**config.mk**
```make
export PLATFORM = asap7
export DESIGN_NAME = wb_master_pipelined
export DESIGN_NICKNAME = d
export VERILOG_FILES = /design/src/rtl/wb_master_pipelined_pkg.sv /design/src/rtl/wb_outstanding_cnt.sv /design/src/rtl/wb_master_pipelined.sv
export SDC_FILE = /design/constraint.sdc
export NUM_CORES = 1
export LEC_CHECK = 0
export BUFFER_PORTS_ARGS = -buffer_cell BUFx2_ASAP7_75t_R
export CAP_MARGIN = 15
export CORE_UTILIZATION = 56
export CORNER = TC
export CTS_CLUSTER_SIZE = 12
export DETAILED_ROUTE_END_ITERATION = 16
export PLACE_DENSITY = 0.95
export SETUP_SLACK_MARGIN = 20.0
export SYNTH_ARGS = -nofsm -noshare
export SYNTH_HDL_FRONTEND = slang
export SYNTH_SLANG_ARGS = --single-unit
```
**constraint.sdc**
```tcl
# times in ps, capacitances in fF
create_clock -name clk -period 720 [get_ports clk]
set_input_delay 72 -clock clk [delete_from_list [all_inputs] [get_ports clk]]
set_output_delay 72 -clock clk [all_outputs]
set_load 0.5 [all_outputs]
```
**src/rtl/wb_master_pipelined_pkg.sv**
```systemverilog
// wb_pkg: shared state encoding, default widths and command layout for the pipelined Wishbone master
//   Contents: WB_AW/WB_DW/WB_LW default widths, state_t FSM states, cmd_t command record.
package wb_pkg;
    localparam int WB_AW = 16;
    localparam int WB_DW = 16;
    localparam int WB_LW = 8;
    typedef enum logic [1:0] {IDLE, ISSUE, DRAIN} state_t;
    typedef struct packed {
        logic             we;
        logic [WB_AW-1:0] adr;
        logic [WB_LW-1:0] len;
    } cmd_t;
endpackage

```
**src/rtl/wb_outstanding_cnt.sv**
```systemverilog
// wb_outstanding_cnt: up/down count of strobed-but-unacknowledged Wishbone beats
//   clk, rst (async, active-low), clr (sync clear), inc (beat issued), dec (ack seen)
//   cnt (current count), full (cnt == MAX_OUT), empty (cnt == 0)
module wb_outstanding_cnt #(
    parameter int MAX_OUT = 4
) (
    input  logic       clk,
    input  logic       rst,
    input  logic       clr,
    input  logic       inc,
    input  logic       dec,
    output logic [3:0] cnt,
    output logic       full,
    output logic       empty
);
    assign full  = cnt == 4'(MAX_OUT);
    assign empty = cnt == 4'd0;
    // a simultaneous inc/dec nets to zero; a stray dec at zero is ignored
    always_ff @(posedge clk or negedge rst) begin
        if (!rst)
            cnt <= '0;
        else if (clr)
            cnt <= '0;
        else if (inc && !dec)
            cnt <= cnt + 4'd1;
        else if (!inc && dec && !empty)
            cnt <= cnt - 4'd1;
    end
endmodule

```
**src/rtl/wb_master_pipelined.sv**
```systemverilog
// wb_master_pipelined: Wishbone B4 pipelined master turning burst commands into pipelined cycles
//   Command:  cmd_valid/cmd_ready, cmd_we, cmd_adr, cmd_len (beats minus one)
//   Write:    wr_valid/wr_ready, wr_dat      Read: rd_valid (pulse), rd_dat
//   Wishbone: cyc_o, stb_o, we_o, adr_o, dat_o, ack_i, stall_i, dat_i; busy mirrors cyc_o
//   rst is asynchronous, active-low.
//   Optional macro WB_MASTER_TIMEOUT_EN adds parameter TIMEOUT and output err_timeout.
module wb_master_pipelined
    import wb_pkg::*;
#(
    parameter int AW      = WB_AW,
    parameter int DW      = WB_DW,
    parameter int LW      = WB_LW,
    parameter int MAX_OUT = 4
`ifdef WB_MASTER_TIMEOUT_EN
    ,parameter int TIMEOUT = 255
`endif
) (
    input  logic          clk,
    input  logic          rst,
    input  logic          cmd_valid,
    output logic          cmd_ready,
    input  logic          cmd_we,
    input  logic [AW-1:0] cmd_adr,
    input  logic [LW-1:0] cmd_len,
    input  logic          wr_valid,
    output logic          wr_ready,
    input  logic [DW-1:0] wr_dat,
    output logic          rd_valid,
    output logic [DW-1:0] rd_dat,
    output logic          busy,
    output logic          cyc_o,
    output logic          stb_o,
    output logic          we_o,
    output logic [AW-1:0] adr_o,
    output logic [DW-1:0] dat_o,
    input  logic          ack_i,
    input  logic          stall_i,
    input  logic [DW-1:0] dat_i
`ifdef WB_MASTER_TIMEOUT_EN
    ,output logic         err_timeout
`endif
);
    state_t        state;
    logic          we_r;
    logic [AW-1:0] adr_r;
    logic [LW:0]   beats_left;
    logic [3:0]    out_cnt;
    logic          full, empty, ack, issue, accept, drain_done, abort;

    assign cyc_o     = state != IDLE;
    assign busy      = cyc_o;
    // cmd_ready must read 0 while reset is held, not just after it
    assign cmd_ready = rst && state == IDLE;
    assign accept    = cmd_valid && cmd_ready;
    assign we_o      = cyc_o && we_r;
    assign adr_o     = adr_r;
    assign dat_o     = (state == ISSUE && we_r) ? wr_dat : '0;
    assign stb_o     = state == ISSUE && beats_left != '0 && !full && (!we_r || wr_valid);
    assign issue     = stb_o && !stall_i;
    assign wr_ready  = issue && we_r;
    assign ack       = ack_i && cyc_o;
    // the last outstanding ack may arrive in the same cycle we test for completion
    assign drain_done = empty || (out_cnt == 4'd1 && ack);

    wb_outstanding_cnt #(.MAX_OUT(MAX_OUT)) u_out (
        .clk   (clk),
        .rst   (rst),
        .clr   (abort),
        .inc   (issue),
        .dec   (ack),
        .cnt   (out_cnt),
        .full  (full),
        .empty (empty)
    );

`ifdef WB_MASTER_TIMEOUT_EN
    localparam int TW = $clog2(TIMEOUT + 1);
    logic [TW-1:0] wd;
    assign abort = cyc_o && !ack_i && wd == TW'(TIMEOUT - 1);
    always_ff @(posedge clk or negedge rst) begin
        if (!rst) begin
            wd          <= '0;
            err_timeout <= 1'b0;
        end else begin
            wd          <= (!cyc_o || ack_i) ? '0 : wd + TW'(1);
            err_timeout <= abort;
        end
    end
`else
    assign abort = 1'b0;
`endif

    always_ff @(posedge clk or negedge rst) begin
        if (!rst) begin
            state      <= IDLE;
            we_r       <= 1'b0;
            adr_r      <= '0;
            beats_left <= '0;
            rd_valid   <= 1'b0;
            rd_dat     <= '0;
        end else begin
            rd_valid <= ack && !we_r;
            rd_dat   <= dat_i;
            if (abort)
                state <= IDLE;
            else if (accept)
                state <= ISSUE;
            else if (state == ISSUE && issue && beats_left == (LW+1)'(1))
                state <= DRAIN;
            else if (state == DRAIN && drain_done)
                state <= IDLE;
            if (accept) begin
                we_r       <= cmd_we;
                adr_r      <= cmd_adr;
                beats_left <= (LW+1)'(cmd_len) + (LW+1)'(1);
            end else if (issue) begin
                adr_r      <= adr_r + AW'(1);
                beats_left <= beats_left - (LW+1)'(1);
            end
        end
    end
endmodule

```
==> impl_results.md, run 1 <==
- Outcome: complete, no violations
- Port buffer count: approximately 120
- CP Max Fanout: 30
- Core Util, Final: 73.3%
- Avg Cell Area, Syn: around 0.14 um2
- Unrepaired setup endpoints after global routing: no
- # nets final: approximately 540
- Largest net degree at the start of global routing: 51
- Die H: between 10 and 15 um
- CP arrival: ~420 ps
- Worst slew margin: between 30% and 40%
- CP max stage delay: between 100 and 150 ps
- Crit-path slowest cell: AND4x1
- Clock slew at reported path FFs: approximately 47 ps
- HP Class: in2reg
- 1st-pass router iterations: 4
- Post-synth cell types: 31
- Crit start category: register
- Logic pwr share: between 40 and 50%
- Switching share of total power: roughly two fifths
- Post-CTS Setup Inserts: 0
- Width of the chip: 10.8 um
- Highest metal used: M5
- CTS root buffer: BUFx2
- Sequential group share of total power: 44.0%
- Post-Syn Instances: around 320
- Vias: about 3700
- Core area: about 75 um2
- Placer Congestion: around 0.57
- Compound-gate portion of the synthesized area: 17.2%
- Setup crit end kind: primary output
- WL/cell: roughly 1.8 um
- Iteration-0 DRC count of the detailed router: approximately 140
- Number of synthesized register bits: roughly 50
- Vias in the first global route: roughly 3400
- PD cells: 4350 mW/mm2
- DR DRC count: 0
- Minimum clock period after layout: 488 ps
- Routed WL: just under 1 mm
- Clock power frac: 15.3%
- GRT Overall Usage: between 10% and 20%
- Skew final: between 7 and 8 ps
- Layout cell share with drive strength beyond 1: around 38%
- Main combinational cell family by area after synthesis: simple AND/OR/NAND/NOR gates
- Initial Utilization: a little under three fifths
- Simple-gate share of the synthesized area: about 29%
- # Max-Cap Violations: 0
- FP Rows: 32
- Post-synth top area share: a little over two fifths
- Final setup fails: 0
- Layout area overhead: 27.9%
- Worst-Margin Slew: 201 ps
- Antenna diodes: 0
- Wire length of the first global-routing pass: around 1.6 mm
- Synth area leaders: DFFASRHQNx1, AND2x2, AND3x1
- Global route overflow: 0
- CP Class: reg2out
- Max Slew Vio Count: 0
- H-tree level count: 2
- Skew-Pair Late Insertion Delay: approximately 60 ps
- CTS tree: done
- Die area: 116 um2
- Sequential area share after synthesis: 43.2%
- WL M4: 162 um
- Worst VDD drop: 1.44 mV
- CP Data Required Time: 648 ps
- Top-Level Pins: ~120
- Remaining antenna violation count: 0
- Clk buf depth: 2
- Switching power total: ~94 uW
- Via-per-instance ratio: just under 7
- Synthesized-area fraction occupied by xor and xnor cells: roughly 2.6%
- CP bufs+invs: 2
- YS warnings: 1
- Cell Chain, Critical Path: INVx1, OR4x1, AND4x1, AND2x2, BUFx2
- Total CTS buffers: 5
- Routed M3 length: 472 um
- Clock sink count: 49
- Wl on M2: between 200 and 300 um
- Final period util: between 60% and 70%
- Max Fclk: around 2.0 GHz
- Hold_buf cts: 0
- Int Power: between 100 and 150 uW
- Leak pwr: a little over 0.04 uW
- Final Hold Vio Count: 0
- Setup_tns: 0 ps
- Leading area contributor after synthesis: DFFASRHQNx1
- Post-Syn Area: 43.0 um2
- CP delay by family, top: simple AND/OR/NAND/NOR gates
- CTS resizes: 0
- Final HPWL DP: between 700 and 800 um
- Synthesized-area fraction occupied by adder cells: 0%
==> cell families (layout without fill, tap and decap cells) <==
family	after synthesis	count (layout)
other cells	1	49
simple gates	131	131
flops	49	49
xor+xnor	7	7
compound gates	61	61
buf+inv	66	176
==> cells in the final DEF, fill, tap and decap left out, drive strengths merged, types with 9 or more instances in the layout <==
cell / netlist / routed
BUF: 16 / 123
TIEHI: 1 / 49
OR4: 9 / 9
AND3: 27 / 27
AO221: 11 / 11
DFFASRHQN: 49 / 49
AND5: 14 / 14
INV: 50 / 53
OR3: 14 / 14
AND2: 30 / 30
NAND2: 12 / 12
AO21: 15 / 15
==> cell type report <==
class | instances | area, um2
clock inverters | 3 | 0.262
inverters | 50 | 2.19
multi-input cells | 199 | 21.0
tie cells | 49 | 2.14
flip-flops and latches | 49 | 18.6
well taps | 64 | 1.87
repair buffers | 118 | 8.62
fillers | 379 | 20.1
clock buffers | 5 | 0.365
==> cell usage after synthesis <==
library cell and n:
AO222x2 1, DFFASRHQNx1 49, AOI221x1 1, OR4x1 9
AO32x1 8, AND4x1 8, OR5x1 5, OR2x2 1
AO21x1 15, BUFx3 2, XOR2x2 2, NAND2x1 12
BUFx2 14, AOI21x1 2, AO221x1 11, INVx1 50
OR3x1 14, AOI211x1 1, OA211x2 7, NOR3x1 2
AND3x1 27, XNOR2x2 5, AO31x2 2, NOR2x1 8
TIEHIx1 1, OA33x2 1, OA21x2 4, OAI21x1 8
NAND3x1 1, AND2x2 30, AND5x1 14
==> path summary, 6_finish.rpt <==
path	start	endpoint	slack (ps)	depth (start not counted)
max	u_out.cnt[1]	wr_ready	232	5
min	dat_i[10]	rd_dat[10]	4	1
max reg2reg	u_out.cnt[1]	adr_o[1]	324	5
min reg2reg	state[0]	state[0]	66	1
max in group asynchronous	rst	adr_o[0]	639	2
min in group asynchronous	rst	rd_dat[0]	48	2
==> stage by stage <==
stage	hold WS, ps	instances	cell area, um2	setup WS (ps)	power, uW
detailed placement	68.1	529	54.4	277	204
finish	3.94	537	55.0	232	239
global route	0.423	537	55.0	219	248
global placement	67.3	529	54.4	283	202
CTS	4.01	537	55.0	236	239
floorplan	50.8	363	45.1	400	184
==> flip-flops by register name, summed over array words and instances, names as in the netlist <==
signal	cells
rd_valid	1
we_r	1
rd_dat	16
beats_left	9
state	2
u_out.cnt	4
adr_o	16
==> per-layer routing <==
metal	track usage, %	vias up
M7	0	-
M1	-	1394
M4	3.66	80
M5	3.99	0
M6	0	0
M2	22.0	1862
M3	21.5	358
==> power groups by stage <==
stage	clock network [uW]	registers, uW	logic [uW]
CTS	37.3	105	97.1
floorplan	0	101	82.1
finish	36.7	105	97.5
global placement	0	107	95.4
global route	39.2	106	103
detailed placement	0	107	96.9
Power figures use the tool's default switching activity.
==> inputs of run 2 (changes only) <==
- CORE_UTILIZATION: 56 -> 52
- PLACE_DENSITY: 0.95 -> 0.9
- clock period: 720 -> 460 ps (I/O delays scaled with it)
==> run 2 against run 1 <==
  * Sequential share of layout area decreased by 1.5 points
  * Hold slack got worse by 2.7 ps
  * Sequential power increased by 57%
  * Global-route usage increased by 0.091 points
==> impl_results.md, run 2 (same netlist as run 1, synthesis figures left out) <==
- Outcome: complete, no violations (unchanged)
- Setup_tns: 0 ps (unchanged)
- Antenna diodes: 0 (unchanged)
- Wire length of the first global-routing pass: 1.71 mm (was 1.56 mm)
- Die H: 11.1 um (was 10.8 um)
- Placer Congestion: 0.561 (was 0.569)
- CP Data Required Time: 414 ps (was 648 ps)
- Routed M3 length: 524 um (was 472 um)
- CTS root buffer: BUFx2 (unchanged)
- Worst VDD drop: 2.50 mV (was 1.44 mV)
- Worst-case reg-to-reg path depth: 6 (was 5)
- Layout area overhead: 33.8% (was 27.9%)
- Commonest cells after routing, fill and taps aside: BUFx2, INVx1, DFFASRHQNx1, TIEHIx1, AND2x2 (unchanged)
- Final period util: between 80% and 90%
- Max Fclk: between 2 and 3 GHz
- # Max-Cap Violations: 0 (unchanged)
- Largest net degree at the start of global routing: 50 (was 51)
- Remaining antenna violation count: 0 (unchanged)
- Cell Chain, Critical Path: INVx1, OR4x1, AND4x1, AND2x2, BUFx2 (unchanged)
- 1st-pass router iterations: 4 (unchanged)
- CP Class: reg2out (unchanged)
- Via-per-instance ratio: 6.79 (was 6.88)
- Setup crit end kind: primary output (unchanged)
- Highest metal used: M5 (unchanged)
- CP Max Fanout: 10 (was 30)
- HP Class: in2reg (unchanged)
- Initial Utilization: 53.5% (was 57.3%)
- Core area: 80.4 um2 (was 75.1 um2)
- Layout cell share with drive strength beyond 1: 42.0% (was 37.8%)
- Final Hold Vio Count: 0 (unchanged)
- # nets final: 569 (was 535)
- Skew-Pair Late Insertion Delay: 58 ps (was 59 ps)
- Routed WL: 1.05 mm (was 982 um)
- Commonest non-fill, non-tap cell in the layout: BUFx2 (unchanged)
- Global route overflow: 0 (unchanged)
- WL/cell: 1.83 um (about the same)
- Unrepaired setup endpoints after global routing: no (unchanged)
- Vias: 3891 (was 3694)
- Width of the chip: 11.1 um (was 10.8 um)
- Clock slew at reported path FFs: 48 ps (was 47 ps)
- Leak pwr: 0.0429 uW (was 0.0406 uW)
- DR DRC count: 0 (unchanged)
- PD cells: 6630 mW/mm2 (was 4350 mW/mm2)
- Clock sink count: 49 (unchanged)
- H-tree level count: 2 (unchanged)
- Total CTS buffers: 5 (unchanged)
- Port buffer count: 117 (unchanged)
- Final setup fails: 0 (unchanged)
- FP Rows: 33 (was 32)
- Top-Level Pins: 118 (unchanged)
- Vias in the first global route: 3687 (was 3434)
- Iteration-0 DRC count of the detailed router: 130 (was 139)
- WL M4: 147 um (was 162 um)
- Crit-path slowest cell: DFFASRHQNx1 (was AND4x1)
- CP arrival: 330 ps (was 416 ps)
- Clk buf depth: 2 (unchanged)
- Final HPWL DP: 782 um (was 766 um)
- CP max stage delay: 98 ps (was 118 ps)
- Skew final: 6.96 ps (was 7.12 ps)
- Hold Path Depth: 3 (was 1)
- Minimum clock period after layout: between 300 and 400 ps
- Die area: 123 um2 (was 116 um2)
- Core Util, Final: 71.6% (was 73.3%)
- GRT Overall Usage: 10.5% (was 10.4%)
- Crit start category: register (unchanged)
- CTS tree: done (unchanged)
- Worst-Margin Slew: 167 ps (was 201 ps)
- Max Slew Vio Count: 0 (unchanged)
- Worst slew margin: 47.9% (was 37.3%)
- Wl on M2: 318 um (was 286 um)
- Post-CTS Setup Inserts: 0 (unchanged)
- Fillers: 426 (was 379)
==> run 2: cell count changes in the layout (fill, tap and decap cells not counted), sizes merged <==
| cell | delta |
|---|---|
| BUF | +35 |
| INV | -1 |
==> run 2: what timing repair did <==
item / in CTS / in global routing
hold endpoints to repair: 17 / 0
hold buffers: 33 / 0
gates resized for setup: 0 / 0
==> run 2: worst paths after layout <==
kind	from	endpoint	slack (ps)
min	cmd_adr[10]	adr_o[10]	1
max reg2reg	u_out.cnt[1]	u_out.cnt[2]	99
max in group asynchronous	rst	rd_valid	391
max	u_out.cnt[1]	wr_ready	84
min reg2reg	state[0]	state[0]	66
min in group asynchronous	rst	rd_dat[9]	21
==> run 2: power breakdown <==
part	leakage (uW)	internal [uW]	total, uW	switching, uW
Clock	0.000614	15.4	56.9	41.5
Combinational	0.0339	83.8	160	76.2
Sequential	0.00840	133	165	31.6
Total	0.0429	232	382	149
==> run 2: area by class of cell <==
cell class | instances | area (um2) | share of cell area [%]
repair buffers | 152 | 11.1 | 19.3
well taps | 66 | 1.92 | 3.34
multi-input cells | 199 | 21.0 | 36.5
tie cells | 49 | 2.14 | 3.72
inverters | 50 | 2.19 | 3.80
clock inverters | 2 | 0.175 | 0.304
flip-flops and latches | 49 | 18.6 | 32.3
clock buffers | 6 | 0.437 | 0.760
==> run 2: per-layer routing <==
layer | vias up | global-route usage (%)
M4 | 81 | 3.15
M1 | 1462 | -
M6 | 0 | 0
M5 | 0 | 3.55
M7 | - | 0
M2 | 1973 | 22.8
M3 | 375 | 21.9
==> run 2: metrics by stage <==
stage,instance area [um2],hold WS (ps),cells,total power [uW],setup slack (ps)
floorplan,45.1,24.8,363,287,150
global placement,54.5,51.4,532,318,116
detailed placement,54.5,51.5,532,321,108
CTS,57.6,1.20,573,380,84.5
global route,57.6,0.397,573,394,72.8
finish,57.6,1.22,573,382,83.6
==> run 2: worst max-delay path, delay by kind of cell, from the launching register on <==
kind	cells	cell delay, ps
DFF	1	98
buffers and inverters	2	48
and+or+nand+nor	3	127
==> inputs of run 3 (changes only) <==
- ABC_AREA: unset -> 1
- CORE_UTILIZATION: 52 -> 53
- PLACE_DENSITY: 0.9 -> 0.89
- clock period: 460 -> 393 ps (I/O delays scaled with it)
==> run 3 against run 2 <==
  * Sequential power up 59%
  * Sequential cell count stayed put
  * Sequential share of layout area is 3.2 points lower
  * Non-clock buffer count up 7
==> impl_results.md, run 3 <==
- Crit-path slowest cell: DFFASRHQNx1 (unchanged)
- DR DRC count: 0 (unchanged)
- Clock sink count: 49 (unchanged)
- Total CTS buffers: 5 (unchanged)
- HP Class: in2reg (unchanged)
- CP Max Fanout: 27 (was 10)
- CP Class: reg2reg (was reg2out)
- Setup crit end kind: register (was primary output)
- Top Usage Layer GRT: M2 (unchanged)
- Final HPWL DP: 813 um (was 782 um)
- Placer Congestion: 0.566 (was 0.561)
- Number of synthesized register bits: 49 (unchanged)
- Main flop type after synthesis: DFFASRHQNx1 (unchanged)
- CP Data Required Time: 437 ps (was 414 ps)
- Leak pwr: 0.0443 uW (was 0.0429 uW)
- Cell Chain, Critical Path: AND3x1, AND2x4, INVx5, NAND2x2, AO21x2 (was INVx1, OR4x1, AND4x1, AND2x2, BUFx2)
- Hold Path Depth: 3 (unchanged)
- Remaining antenna violation count: 0 (unchanged)
- Final setup fails: 0 (unchanged)
- Skew-Pair Late Insertion Delay: 60 ps (was 58 ps)
- Worst-Margin Slew: 144 ps (was 167 ps)
- Via-per-instance ratio: 6.03 (was 6.79)
- Post-Syn Area: 48.6 um2 (was 43.0 um2)
- Routed WL: 1.07 mm (was 1.05 mm)
- # nets final: 632 (was 569)
- Crit start category: register (unchanged)
- Avg Cell Area, Syn: 0.133 um2 (was 0.137 um2)
- Outcome: complete, no violations (unchanged)
- Minimum clock period after layout: 359 ps
- YS warnings: 1 (unchanged)
- Vias: 3859 (was 3891)
- Commonest non-fill, non-tap cell in the layout: BUFx2 (unchanged)
- Synth area leaders: DFFASRHQNx1, NAND2x1, NOR2x1 (was DFFASRHQNx1, AND2x2, AND3x1)
- CP delay by family, top: simple AND/OR/NAND/NOR gates (unchanged)
- Wire length of the first global-routing pass: 1.75 mm (was 1.71 mm)
- Antenna diodes: 0 (unchanged)
- Initial Utilization: 54.1% (was 53.5%)
- Worst-case reg-to-reg path depth: 5 (was 6)
- Worst slew margin: 55.0% (was 47.9%)
- 1st-pass router iterations: 4 (unchanged)
- Setup_tns: 0 ps (unchanged)
- Layout cell share with drive strength beyond 1: 41.8% (was 42.0%)
- Top-Level Pins: 118 (unchanged)
- Max Fclk: 2.79 GHz
- Largest net degree at the start of global routing: 50 (unchanged)
- Width of the chip: 11.6 um (was 11.1 um)
- # Max-Cap Violations: 0 (unchanged)
- M2 usage: 21.2% (was 22.8%)
- Final period util: 91.3%
- Commonest cells in the netlist: INVx1, NAND2x1, DFFASRHQNx1 (was INVx1, DFFASRHQNx1, AND2x2)
- Post-synth cell types: 38 (was 31)
- CP arrival: 402 ps (was 330 ps)
- Global route overflow: 0 (unchanged)
- Post-Syn Instances: 366 (was 315)
- Clk buf depth: 2 (unchanged)
- Global Route M3 Usage: 20.5% (was 21.9%)
- Fillers: 463 (was 426)
- Async S/R FF share, synth: 100% (unchanged)
- WL/cell: 1.67 um (was 1.83 um)
- GR Layer Usage M4: 4.13% (was 3.15%)
- CP max stage delay: 84 ps (was 98 ps)
- CTS tree: done (unchanged)
- Final Hold Vio Count: 0 (unchanged)
- Die area: 134 um2 (was 123 um2)
- Unrepaired setup endpoints after global routing: no (unchanged)
- GRT Overall Usage: 9.81% (was 10.5%)
- Max Slew Vio Count: 0 (unchanged)
- Port buffer count: 117 (unchanged)
- Clock slew at reported path FFs: 50 ps (was 48 ps)
- CP bufs+invs: 1 (was 2)
- PD cells: 13300 mW/mm2 (was 6630 mW/mm2)
- Commonest cells after routing, fill and taps aside: BUFx2, INVx1, NAND2x1 (was BUFx2, INVx1, DFFASRHQNx1, TIEHIx1, AND2x2)
- CTS root buffer: BUFx2 (unchanged)
- Most frequent cell after synthesis: INVx1 (unchanged)
- CTS resizes: 0 (unchanged)
- Worst Hold Margin: 4.27 ps (was 1.22 ps)
- Vias in the first global route: 3834 (was 3687)
- Post-synth top area share: 38.2% (was 43.2%)
- Total stage count of the critical path: 5 (unchanged)
- Die H: 11.6 um (was 11.1 um)
- Sequential area share after synthesis: 38.2% (was 43.2%)
- Core area: 89.8 um2 (was 80.4 um2)
- FP Rows: 35 (was 33)
- Worst VDD drop: 3.63 mV (was 2.50 mV)
- Iteration-0 DRC count of the detailed router: 83 (was 130)
- Leading area contributor after synthesis: DFFASRHQNx1 (unchanged)
- H-tree level count: 2 (unchanged)
- Layout area overhead: 31.4% (was 33.8%)
- Skew final: 7.82 ps (was 6.96 ps)
-- run 3: routing by layer --
metal,wire length (um),part of all wire (%)
M5,30,2.8
M4,143,13
M7,0,0
M3,523,49
M6,0,0
M2,368,35
-- run 3: repair_timing --
action,CTS,global route
hold buffers,35,0
hold endpoints to repair,19,0
setup endpoints to repair,6,3
pin swaps,0,1
setup buffers,3,3
-- run 3: stage by stage --
stage                     power (uW)  setup WS (ps)  util, %  cells  area, um2
after floorplan                  683            105        -    414       50.7
after global placement           755           33.3     66.9    591       60.1
after detailed placement         766           21.2     66.9    591       60.1
after CTS                        843           24.3     70.8    637       63.6
after global routing             883           24.2     71.1    640       63.8
final                            849           34.2     71.1    640       63.8
-- run 3: worst register-to-register path, stage delays in order (launching register included) --
cell and delay, ps:
DFFASRHQNx1 84, AND3x1 58, AND2x4 53, INVx5 35
NAND2x2 68, AO21x2 47
-- run 3: cell type report --
class	count	area, um2	share of cell area [%]
multi-input combinational	247	26.1	40.9
sequential	49	18.6	29.1
timing repair buffer	159	11.7	18.3
inverter	58	2.67	4.18
tie	49	2.14	3.36
tap	70	2.04	3.20
clock buffer	5	0.365	0.571
clock inverter	3	0.262	0.411
-- run 3: cells by family after synthesis --
logic type | share of synthesized area [%]
flip-flops | 38.2
buffers and inverters | 7.98
XOR/XNOR | 5.97
AND/OR/NAND/NOR | 32.3
AO/OA/AOI/OAI | 15.5
other | 0.0900
-- run 3: worst paths after layout --
kind / start / to / slack [ps]
hold reg to reg: beats_left[6] / beats_left[6] / 65
hold / removal: dat_i[7] / rd_dat[7] / 4
setup / recovery: state[0] / beats_left[4] / 34
max in group asynchronous: rst / state[0] / 340
min in group asynchronous: rst / adr_o[12] / 16
setup reg to reg: state[0] / beats_left[4] / 34
-- run 3: power by group --
part	switching (uW)	total [uW]	internal, uW	leakage [uW]
Combinational	271	519	248	0.0353
Sequential	64.0	262	197	0.00840
Clock	51.1	68.3	17.2	0.000648
Total	386	849	463	0.0443
